**src/rtl/audio_sequencer_if.sv**
```systemverilog
// Bundle between game logic (master) and the sound sequencer (slave):
// play/stop requests and sample strobe in, ROM address and playback status out.
interface audio_sequencer_if #(
   parameter int N_SOUNDS = 4,
   parameter int ADDR_W   = 15
);
   localparam int ID_W = (N_SOUNDS > 1) ? $clog2(N_SOUNDS) : 1;

   logic                clk_8KHZ;
   logic [N_SOUNDS-1:0] req;
   logic                stop;
   logic [ADDR_W-1:0]   rom_addr;
   logic                sample_en;
   logic [ID_W-1:0]     sound_id;
   logic                busy;
   logic                done;

   modport master (
      output clk_8KHZ, req, stop,
      input  rom_addr, sample_en, sound_id, busy, done
   );

   modport slave (
      input  clk_8KHZ, req, stop,
      output rom_addr, sample_en, sound_id, busy, done
   );
endinterface

```
**src/rtl/audio_sequencer.sv**
```systemverilog
// Fixed-priority sound scheduler with preemption/queueing; steps the sample-ROM
// address on each 8 kHz strobe. Request to first sample: IDLE + LOAD = 2 cycles.
module audio_sequencer #(
   parameter int                           N_SOUNDS   = 4,
   parameter int                           ADDR_W     = 15,
   parameter logic [N_SOUNDS*ADDR_W-1:0]   SOUND_BASE = '0,
   parameter logic [N_SOUNDS*ADDR_W-1:0]   SOUND_LEN  = '0,
   parameter logic [N_SOUNDS-1:0]          LOOP_MASK  = '0
) (
   input  logic             clk_25MHZ,
   input  logic             rst,
   audio_sequencer_if.slave snd
);
   localparam int                ID_W     = (N_SOUNDS > 1) ? $clog2(N_SOUNDS) : 1;
   localparam logic [ADDR_W-1:0] ADDR_ONE = 1;

   typedef enum logic [1:0] {IDLE, LOAD, PLAY} state_t;

   state_t              state_q, state_d;
   logic [N_SOUNDS-1:0] pending_q, pending_d;
   logic [ID_W-1:0]     sound_id_q, sound_id_d;
   logic [ADDR_W-1:0]   offset_q, offset_d;
   logic [ADDR_W-1:0]   rom_addr_q, rom_addr_d;
   logic                done_q, done_d;

   logic [N_SOUNDS-1:0] cand;
   logic [ID_W-1:0]     cand_top;
   logic [ID_W-1:0]     req_top;
   logic                req_any;

   function automatic logic [ID_W-1:0] top_idx(input logic [N_SOUNDS-1:0] v);
      top_idx = '0;
      for (int i = 0; i < N_SOUNDS; i++) begin
         if (v[i]) top_idx = ID_W'(i);
      end
   endfunction

   function automatic logic [N_SOUNDS-1:0] onehot(input logic [ID_W-1:0] idx);
      onehot      = '0;
      onehot[idx] = 1'b1;
   endfunction

   function automatic logic [ADDR_W-1:0] base_of(input logic [ID_W-1:0] id);
      base_of = SOUND_BASE[int'(id)*ADDR_W +: ADDR_W];
   endfunction

   function automatic logic [ADDR_W-1:0] last_of(input logic [ID_W-1:0] id);
      last_of = SOUND_LEN[int'(id)*ADDR_W +: ADDR_W] - ADDR_ONE;
   endfunction

   always_comb begin
      state_d    = state_q;
      pending_d  = pending_q | snd.req;
      sound_id_d = sound_id_q;
      offset_d   = offset_q;
      rom_addr_d = rom_addr_q;
      done_d     = 1'b0;
      cand       = pending_q | snd.req;
      cand_top   = top_idx(cand);
      req_top    = top_idx(snd.req);
      req_any    = |snd.req;

      if (snd.stop) begin
         state_d   = IDLE;
         pending_d = '0;
      end else begin
         unique case (state_q)
            IDLE: begin
               if (|cand) begin
                  state_d    = LOAD;
                  sound_id_d = cand_top;
                  pending_d  = cand & ~onehot(cand_top);
               end
            end
            LOAD: begin
               state_d    = PLAY;
               offset_d   = '0;
               rom_addr_d = base_of(sound_id_q);
            end
            PLAY: begin
               if (req_any && req_top > sound_id_q) begin
                  // A looping victim goes back in the queue; a one-shot is dropped.
                  state_d    = LOAD;
                  sound_id_d = req_top;
                  pending_d  = (pending_q | snd.req) & ~onehot(req_top);
                  if (LOOP_MASK[sound_id_q]) pending_d = pending_d | onehot(sound_id_q);
               end else if (req_any && req_top == sound_id_q) begin
                  pending_d  = (pending_q | snd.req) & ~onehot(req_top);
                  offset_d   = '0;
                  rom_addr_d = base_of(sound_id_q);
               end else if (snd.clk_8KHZ) begin
                  if (offset_q < last_of(sound_id_q)) begin
                     offset_d   = offset_q + ADDR_ONE;
                     rom_addr_d = base_of(sound_id_q) + offset_q + ADDR_ONE;
                  end else if (LOOP_MASK[sound_id_q]) begin
                     offset_d   = '0;
                     rom_addr_d = base_of(sound_id_q);
                  end else begin
                     state_d = IDLE;
                     done_d  = 1'b1;
                  end
               end
            end
            default: state_d = IDLE;
         endcase
      end
   end

   always_ff @(posedge clk_25MHZ) begin
      if (rst) begin
         state_q    <= IDLE;
         pending_q  <= '0;
         sound_id_q <= '0;
         offset_q   <= '0;
         rom_addr_q <= '0;
         done_q     <= 1'b0;
      end else begin
         state_q    <= state_d;
         pending_q  <= pending_d;
         sound_id_q <= sound_id_d;
         offset_q   <= offset_d;
         rom_addr_q <= rom_addr_d;
         done_q     <= done_d;
      end
   end

   assign snd.rom_addr  = rom_addr_q;
   assign snd.sample_en = (state_q == PLAY);
   assign snd.busy      = (state_q != IDLE);
   assign snd.sound_id  = sound_id_q;
   assign snd.done      = done_q;
endmodule

```
**src/flat_wrapper.sv**
```systemverilog
// flat-port wrapper written by rule: the top's interface ports become plain ports
module audio_sequencer_flat 
#(
   parameter int                           N_SOUNDS   = 4,
   parameter int                           ADDR_W     = 15,
   parameter logic [N_SOUNDS*ADDR_W-1:0]   SOUND_BASE = '0,
   parameter logic [N_SOUNDS*ADDR_W-1:0]   SOUND_LEN  = '0,
   parameter logic [N_SOUNDS-1:0]          LOOP_MASK  = '0
)
  (clk_25MHZ, rst, snd_clk_8KHZ, snd_req, snd_stop, snd_rom_addr, snd_sample_en, snd_sound_id, snd_busy, snd_done);
  audio_sequencer_if #(.N_SOUNDS(N_SOUNDS), .ADDR_W(ADDR_W)) snd_i ();
  input  logic clk_25MHZ;
  input  logic rst;
  input wire logic [$bits(snd_i.clk_8KHZ)-1:0] snd_clk_8KHZ;
  input wire logic [$bits(snd_i.req)-1:0] snd_req;
  input wire logic [$bits(snd_i.stop)-1:0] snd_stop;
  output wire logic [$bits(snd_i.rom_addr)-1:0] snd_rom_addr;
  output wire logic [$bits(snd_i.sample_en)-1:0] snd_sample_en;
  output wire logic [$bits(snd_i.sound_id)-1:0] snd_sound_id;
  output wire logic [$bits(snd_i.busy)-1:0] snd_busy;
  output wire logic [$bits(snd_i.done)-1:0] snd_done;
  assign snd_i.clk_8KHZ = snd_clk_8KHZ;
  assign snd_i.req = snd_req;
  assign snd_i.stop = snd_stop;
  assign snd_rom_addr = snd_i.rom_addr;
  assign snd_sample_en = snd_i.sample_en;
  assign snd_sound_id = snd_i.sound_id;
  assign snd_busy = snd_i.busy;
  assign snd_done = snd_i.done;
  audio_sequencer #(.N_SOUNDS(N_SOUNDS), .ADDR_W(ADDR_W), .SOUND_BASE(SOUND_BASE), .SOUND_LEN(SOUND_LEN), .LOOP_MASK(LOOP_MASK)) u_core (.clk_25MHZ(clk_25MHZ), .rst(rst), .snd(snd_i));
endmodule
```
**config.mk**
```make
export PLATFORM = ihp-sg13g2
export DESIGN_NAME = audio_sequencer_flat
export DESIGN_NICKNAME = d
export VERILOG_FILES = /design/src/rtl/audio_sequencer_if.sv /design/src/rtl/audio_sequencer.sv /design/src/flat_wrapper.sv
export SDC_FILE = /design/constraint.sdc
export NUM_CORES = 1
export LEC_CHECK = 0
export ABC_AREA = 1
export BUFFER_PORTS_ARGS = -buffer_cell sg13g2_buf_2
export CAP_MARGIN = 15
export CORE_MARGIN = 20
export CORE_UTILIZATION = 55
export CTS_CLUSTER_SIZE = 4
export DETAILED_ROUTE_END_ITERATION = 8
export PLACE_DENSITY = 0.85
export SLEW_MARGIN = 20
export SYNTH_ARGS = -nofsm -noshare
export SYNTH_HDL_FRONTEND = slang
export SYNTH_SLANG_ARGS = --single-unit
```
**constraint.sdc**
```tcl
create_clock -name clk_25MHZ -period 1.9 [get_ports clk_25MHZ]
set_input_delay 0.095 -clock clk_25MHZ [delete_from_list [all_inputs] [get_ports clk_25MHZ]]
set_output_delay 0.095 -clock clk_25MHZ [all_outputs]
set_load 0.01 [all_outputs]
```
### Yosys cells after proc, flatten, opt, wreduce, memory -nomap -nowiden

Cells that the tools add are included.

| storage, ports and cells | value |
|---|---|
| register bits | 39 |
| bits of input ports | 8 |
| output and inout bits | 20 |
| word-level logic and storage cells | 99 |

| cells by class | value |
|---|---|
| $add $sub $neg | 4 |
| multipliers | 1 |
| $lt $le $gt $ge | 8 |
| equality and inequality tests | 12 |
| shifts and indexed selects | 1 |
| multiplexer cells | 42 |
| bitwise gates (word level) | 9 |
| reduce and logical (&&, ||, !) cells | 16 |

Operators by type and width:

| cell | count |
|---|---|
| 15-bit two-way mux | 10 |
| 15-bit case mux with 2 select lines | 2 |
| 60-bit by 32-bit variable part select with 15-bit output, first input constant | 1 |
| 15-bit by 1-bit adder with 15-bit output, second input constant | 2 |
| 2-bit two-way mux | 12 |
| 4-bit two-way mux | 4 |
| 15-bit adder | 1 |
| 15-bit less-than comparator | 1 |
| 3-bit by 2-bit != test with 1-bit output, second input constant | 5 |
| 15-bit by 1-bit subtractor with 15-bit output, second input constant | 1 |
| 5-bit AND reduction | 2 |
| 2-bit by 3-bit less-than comparator with 1-bit output, second input constant | 3 |
| 4-bit bitwise AND | 2 |
| 4-bit inverter | 2 |
| 4-bit bitwise OR | 2 |
| 4-bit case mux with 2 select lines | 1 |
| 4-bit OR reduction | 2 |
| 1-bit two-way mux | 7 |
| 7-bit OR reduction | 1 |
| 1-bit demux with 2-bit select | 3 |
| 2-bit by 1-bit greater-or-equal comparator with 1-bit output, second input constant | 3 |
| 2-bit by 4-bit multiplier with 6-bit output, second input constant | 1 |
| 2-bit case mux with 3 select lines | 1 |
| 2-bit nonzero test | 3 |
| other kinds (14) | 21 |

### Depth between registers and ports, before layout

Gate-level depths: netlist (run 1).

| logic depth | value |
|---|---|
| word-level depth | 13 |
| gate-level depth with buffers | 14 |
| mapped depth without buffers | 13 |

### Least setup slack after synthesis (run 1)

No wires, ideal clock.

| timing path | value |
|---|---|
| path type | reg2reg |
| from | reg, netlist name u_core.snd.rom_addr[0] |
| to | reg u_core.rom_addr_q[7], in the netlist u_core.snd.rom_addr[7] |
| setup time | 0.118 ns |
| arrival time | 1.435 ns |
| required time | 1.782 ns |
| setup slack | 0.347 ns |
| stages on the path, launching flop included | 14 |
| path buffers | 1 |
| period minus slack after synthesis | 1.553 ns |
| cells stage by stage | dfrbpq_1 > nand2_2 > nor3_2 > nand4_1 > nor3_2 > nand3_1 > nor3_2 > nand3_1 > nand2_2 > nand2_2 > buf_8 > nand2_2 > nand2_2 > nor2_2 |

RTL lines:

| element | line | RTL |
|---|---|---|
| to (signal assigned) | audio_sequencer.sv:122 | `rom_addr_q <= rom_addr_d;` |
| to (decl) | audio_sequencer.sv:23 | `logic [ADDR_W-1:0] rom_addr_q, rom_addr_d;` |

==> results of run 1 <==
## cell families (layout without fill, tap and decap cells)
family,Yosys count,after routing,synth area share
buffers and inverters,33,75,0.0808
XOR/XNOR,1,1,0.00530
flip-flops,24,24,0.429
AND/OR/NAND/NOR,124,124,0.393
AO/OA/AOI/OAI,26,26,0.0887
other,1,24,0.00265
## power by group
| group | internal, mW | switching (mW) | total, mW |
|---|---|---|---|
| combinational | 0.0366 | 0.0610 | 0.0976 |
| sequential | 0.701 | 0.00815 | 0.709 |
| clock | 0.0970 | 0.102 | 0.199 |
| total | 0.834 | 0.172 | 1.01 |
## metal layers
layer,wire length (um),vias up
Metal5,0,-
Metal1,-,800
Metal2,2650,645
Metal4,116,0
Metal3,2210,30
## worst register-to-register path, delay by kind of cell (launching register included)
family | cells | stage delay (ps)
flip-flops | 1 | 210
buffers and inverters | 1 | 120
AND/OR/NAND/NOR | 12 | 1410
## cells in the final DEF, fill, tap and decap left out, types with 6 or more instances in the layout
cell	Yosys	routed
inv_1	28	27
dfrbpq_1	24	22
buf_4	0	6
nand3_1	17	17
a21oi_1	18	18
nor3_1	12	12
buf_1	2	12
nand2_1	26	26
o21ai_1	6	6
tiehi	1	24
nor2_2	7	7
nor2_1	34	34
nand2_2	9	9
buf_2	0	27
## registers in the layout, indices dropped and copies added (netlist names)
register,count
u_core.pending_q,4
u_core.snd.done,1
u_core.snd.rom_addr,15
u_core.snd.sound_id,2
u_core.state_q,2
## final cells by class
| type | count | area, um2 | area share |
|---|---|---|---|
| multi-input combinational | 151 | 1340 | 0.406 |
| sequential | 24 | 1180 | 0.358 |
| timing repair buffer | 41 | 370 | 0.112 |
| tie | 24 | 174 | 0.0529 |
| inverter | 29 | 161 | 0.0490 |
| clock buffer | 5 | 72.6 | 0.0220 |
## timing repair
| item | 4_1_cts | 5_1_grt |
|---|---|---|
| setup buffers | 0 | 9 |
| hold endpoints to repair | 0 | 0 |
| setup endpoints to repair | 0 | 13 |
| resized for setup | 0 | 7 |
## metrics by stage
| stage | utilization | hold WS [ps] | setup WS, ps | cells |
|---|---|---|---|---|
| after detailed placement | 0.695 | 250 | 35.7 | 260 |
| after CTS | 0.711 | 47.8 | 26.7 | 265 |
| after global placement | 0.695 | 246 | 124 | 260 |
| after global routing | 0.731 | 53.2 | -50.4 | 274 |
| after floorplan | - | 148 | 347 | 232 |
| final | 0.731 | 54.9 | 54.5 | 274 |
## how the worst max path moves through the flow
stage                                       from  slack, ps                       to  cells after the start
after global placement    u_core.snd.rom_addr[0]        120   u_core.snd.rom_addr[0]                     12
after floorplan           u_core.snd.rom_addr[0]        350   u_core.snd.rom_addr[7]                     13
final                     u_core.snd.rom_addr[1]         50   u_core.snd.rom_addr[7]                     13
after CTS                 u_core.snd.rom_addr[0]         30   u_core.snd.rom_addr[0]                     12
after global routing      u_core.snd.rom_addr[1]        -50  u_core.snd.rom_addr[10]                     13
after detailed placement  u_core.snd.rom_addr[0]         40   u_core.snd.rom_addr[0]                     12
==> impl_metrics.py, run 1 <==
metrics = {
    "outcome": {
        "outcome": "completed",
    },
    "drt": {
        "vias": 1475,
        "wl_per_cell_um": 18.2,
        "drtIter0Drc": 62,
        "viasPerCell": 5.38,
        "ant_nets": 0,
        "drc": 0,
        "wl_um": 4970,
        "dr.pass1.iters": 4,
    },
    "setup_path": {
        "timing.rr.start": "u_core.snd.rom_addr[1]",
        "critPathRequiredTime_ps": 1980,
        "critPathKind": "reg2reg",
        "critical_path.slowest_cell": "dfrbpq_2",
        "rrSetupSlack_ps": 50,
        "crit_top_cell": "nand2_2",
        "cp-end-kind": "flop",
        "arrival_ps": 1920,
        "startpoint_type": "flop",
        "cp_top_family": "simple AND/OR/NAND/NOR gates",
        "cpPeakStageDelay_ps": 210,
        "path_max_fanout": 7,
        "worstReg2RegEnd": "u_core.snd.rom_addr[7]",
        "path_buf_inv": 1,
        "path_cells": "nand2_2 -> nor3_2 -> nand4_1 -> nor3_2 -> nand3_1 -> nor3_2 -> nand3_1 -> nand2_2 -> nand2_2 -> buf_8 -> nand2_2 -> nand2_2 -> nor2_2",
        "ff2ff_path_depth": 13,
    },
    "sta": {
        "finalSetupTns_ps": 0,
        "drv_fanout": 0,
        "report.final.slew_viol_count": 0,
        "post-route-min-period_ps": 1850,
        "setup_viol": 0,
        "skew_ps": 4.91,
        "tightestPinTransition_ps": 201,
        "final_hold_viol_count": 0,
        "final_min_period_over_clock_period": 0.971,
        "slew_headroom": 0.920,
        "timing.fmax_ghz": 0.542,
    },
    "synth": {
        "syn_area_mm2": 0.00274,
        "yosysUniqueCellTypes": 24,
        "synth_cells": 209,
        "yosysSeqAreaShare": 0.429,
        "yosys.area.top_type": "dfrbpq_1",
        "synth_seq_cells": 24,
        "synth_top_area_share": 0.429,
        "yosysMostFrequentCell": "nor2_1",
        "synthTopCellsByArea": "dfrbpq_1 43%, nor2_1 9.0%, nand2_1 6.9%",
        "synthTopCellsByCount": "34 x nor2_1, 28 x inv_1, 26 x nand2_1, 24 x dfrbpq_1, 18 x a21oi_1",
        "syn_area_per_cell_um2": 13.1,
        "yosysWarnings": 1,
        "synthFlopType": "dfrbpq_1",
    },
    "pwr": {
        "power_density_mw_per_mm2": 305,
        "p_total_mw": 1.01,
        "peakVddDrop_uv": 6550,
        "p_leak_nw": 88.0,
    },
    "run": {
        "drv_cap": 0,
    },
    "clock_tree": {
        "holdBufCountCts": 0,
        "cts_tree": "built",
        "cts.sinks": 24,
        "cts_made_buffers": 5,
        "clk_pin_slew_ps": 40,
        "insertion_delay_ps": 190,
        "clockBufferDepth": 2,
        "h-tree-depth": 2,
        "cts_root_buf": "buf_4",
    },
    "die": {
        "die_area_mm2": 0.0122,
        "die_x_um": 111,
        "initial_core_util": 0.608,
        "design.portCount": 28,
        "n_tap_cell": 0,
        "core.rowCount": 17,
        "core_mm2": 0.00450,
        "fp.dieH_um": 111,
    },
    "global_routing": {
        "grt_overflow": 0,
        "track_usage": 0.0553,
        "grt_max_degree": 9,
        "grt_pass1_wl_um": 7750,
        "grt.busiest_layer": "Metal2",
        "antenna_found_initial": 0,
        "use_metal4": 0,
        "use_metal2": 0.140,
        "grt_pass1_vias": 1400,
        "globalRoutemetal3Util": 0.0876,
    },
    "finish": {
        "num-nets-final": 284,
        "stdcell_area_mm2": 0.00329,
        "fill_cells": 224,
        "antenna_cells": 0,
        "drive_above_1_share": 0.208,
        "syn_to_final_growth_pct": 20.2,
    },
    "placed_design": {
        "gp_congestion": 0.494,
        "place.detailed.hpwl_um": 3850,
        "port_buffers": 27,
        "dpl-instance-area_mm2": 0.00313,
    },
    "min_path": {
        "hold_class": "in2reg",
        "holdCritStartpoint": "rst",
        "worstHoldEndpoint": "u_core.snd.rom_addr[11]",
        "hold_depth": 2,
    },
}
No activity file was read; power rests on OpenSTA's default activity.
==> inputs of run 2 (changes only) <==
- ABC_AREA: 1 -> not set
- RECOVER_POWER: not set -> 50
==> impl_metrics.py, run 2 <==
metrics = {
    "placed_design": {
        "port_buffers": 27,
        "place.detailed.hpwl_um": 4090,
        "dp_cells": 246,
        "gp_congestion": 0.492,
    },
    "clock_tree": {
        "clockBufferDepth": 2,
        "h-tree-depth": 2,
        "insertion_delay_ps": 200,
        "cts.sinks": 24,
        "cts_root_buf": "buf_4",
        "cts_made_buffers": 5,
        "clk_pin_slew_ps": 40,
        "post_cts_resized": 0,
        "holdBufCountCts": 0,
        "post-cts-setup-buffer-count": 0,
        "cts_tree": "built",
    },
    "drt": {
        "wl_metal3_um": 2220,
        "wl_per_cell_um": 20.7,
        "ant_nets": 0,
        "dr.pass1.iters": 4,
        "wl_metal4_um": 213,
        "viasPerCell": 6.02,
        "drtIter0Drc": 78,
        "vias": 1511,
        "wl_um": 5190,
        "drc": 0,
        "metal2Wirelength_um": 2760,
    },
    "finish": {
        "largest_reg_flops": 15,
        "syn_to_final_growth_pct": 14.4,
        "antenna_cells": 0,
        "num-nets-final": 261,
        "layout_common_cells": "24 x dfrbpq_1, 24 x tiehi, 23 x a21oi_1, 23 x buf_1, 20 x o21ai_1",
        "drive_above_1_share": 0.0637,
        "instances_no_fill": 251,
    },
    "setup_path": {
        "critical_path.slowest_cell": "nand4_1",
        "cpPeakStageDelay_ps": 340,
        "timing.rr.start": "u_core.snd.sound_id[1]",
        "crit_top_cell": "a21oi_1",
        "cp-end-kind": "flop",
        "path_max_fanout": 7,
        "path_buf_inv": 1,
        "worstReg2RegEnd": "u_core.snd.rom_addr[6]",
        "critPathKind": "reg2reg",
        "rrSetupSlack_ps": 390,
        "critPathRequiredTime_ps": 1980,
        "startpoint_type": "flop",
        "ff2ff_path_depth": 7,
        "path_cells": "buf_1 -> nand2b_1 -> a21oi_1 -> nor3_1 -> nand4_1 -> a21oi_1 -> a21o_1",
        "cp_top_family": "simple AND/OR/NAND/NOR gates",
        "arrival_ps": 1590,
        "crit_cells": 7,
    },
    "pwr": {
        "power_density_mw_per_mm2": 302,
        "p_total_mw": 0.982,
        "p_leak_nw": 108,
        "peakVddDrop_uv": 2670,
    },
    "sta": {
        "finalSetupTns_ps": 0,
        "timing.fmax_ghz": 0.663,
        "drv_fanout": 0,
        "fin_hold_ws_ps": 94.9,
        "setup_viol": 0,
        "report.final.slew_viol_count": 0,
        "final_hold_viol_count": 0,
        "tightestPinTransition_ps": 371,
        "rsz0062_at_grt": "no",
        "slew_headroom": 0.852,
        "post-route-min-period_ps": 1510,
        "final_min_period_over_clock_period": 0.793,
        "skew_ps": 4.08,
    },
    "synth": {
        "yosysSeqAreaShare": 0.414,
        "yosys.area.top_type": "dfrbpq_1",
        "yosysUniqueCellTypes": 30,
        "synth_cells": 197,
        "synthTopCellsByArea": "dfrbpq_1 41%, a21oi_1 7.3%, o21ai_1 6.4%",
        "syn_area_per_cell_um2": 14.4,
        "yosysMostFrequentCell": "dfrbpq_1",
        "yosysWarnings": 1,
        "synthTopCellsByCount": "24 x dfrbpq_1, 23 x a21oi_1, 20 x o21ai_1, 19 x nor2_1, 14 x inv_1",
        "synth_seq_cells": 24,
        "synthFlopType": "dfrbpq_1",
        "synth_top_area_share": 0.414,
        "syn_area_mm2": 0.00284,
    },
    "die": {
        "core_mm2": 0.00487,
        "core.rowCount": 18,
        "n_tap_cell": 0,
        "design.portCount": 28,
        "fp.dieH_um": 112,
        "die_x_um": 112,
        "die_area_mm2": 0.0125,
        "initial_core_util": 0.584,
    },
    "global_routing": {
        "grt_pass1_wl_um": 8760,
        "track_usage": 0.0629,
        "grt_pass1_vias": 1505,
        "grt_overflow": 0,
        "grt_max_degree": 9,
        "antenna_found_initial": 0,
    },
    "run": {
        "drv_cap": 0,
    },
    "min_path": {
        "worstHoldEndpoint": "u_core.snd.sound_id[0]",
        "holdCritStartpoint": "rst",
        "hold_depth": 2,
        "hold_class": "in2reg",
    },
    "outcome": {
        "outcome": "completed",
    },
}
==> run 2: changes by cell type after synthesis, moves of 6 or more <==
cell,previous run,this run
nand3_1,17,8
a21o_1,0,8
o21ai_1,6,20
nor2_1,34,19
or2_1,1,8
inv_1,28,14
nor3_1,12,5
nand2_2,9,0
a221oi_1,1,7
nand2_1,26,12
nor2_2,7,1
==> run 2: cells by family after synthesis <==
family	after synthesis	synth area share
xor gates and xnor gates	1	0.00511
other	1	0.00255
buffers and inverters	19	0.0517
muxes	3	0.0191
DFF	24	0.414
AOI/OAI and AO/OA	59	0.212
and+or+nand+nor	90	0.295
==> run 2: worst max-delay path by stage <==
stage                                 startpoint                endpoint  slack (ps)
after floorplan           u_core.snd.rom_addr[1]       u_core.state_q[1]         630
after global placement                snd_req[3]  u_core.snd.rom_addr[6]         390
after detailed placement              snd_req[3]  u_core.snd.rom_addr[6]         300
after CTS                 u_core.snd.sound_id[1]  u_core.snd.rom_addr[6]         370
after global routing      u_core.snd.sound_id[1]  u_core.snd.rom_addr[6]         220
final                     u_core.snd.sound_id[1]  u_core.snd.rom_addr[6]         390
==> run 2: cell type report <==
class	instances	area (um2)
fill	273	1610
multi-input combinational	153	1510
sequential	24	1180
timing repair buffer	31	240
tie	24	174
inverter	14	76.2
clock buffer	5	72.6
==> run 2: report_power, final <==
part	total, mW	internal (mW)	switching [mW]
combinational	0.0809	0.0292	0.0516
sequential	0.697	0.691	0.00521
clock	0.205	0.0970	0.107
total	0.982	0.818	0.164
==> run 2: through the flow <==
step	worst slack, ps	util	instance area (um2)
final	392	0.668	3250
after detailed placement	300	0.660	3210
after floorplan	629	-	3010
after CTS	373	0.675	3290
after global placement	391	0.660	3210
after global routing	216	0.668	3250
==> run 2: metal layers <==
metal   part of all wire  vias up  track usage
Metal4             0.041        0            0
Metal5                 0        -            0
Metal2              0.53      669        0.172
Metal3              0.43       39       0.0910
Metal1                 -      803            -
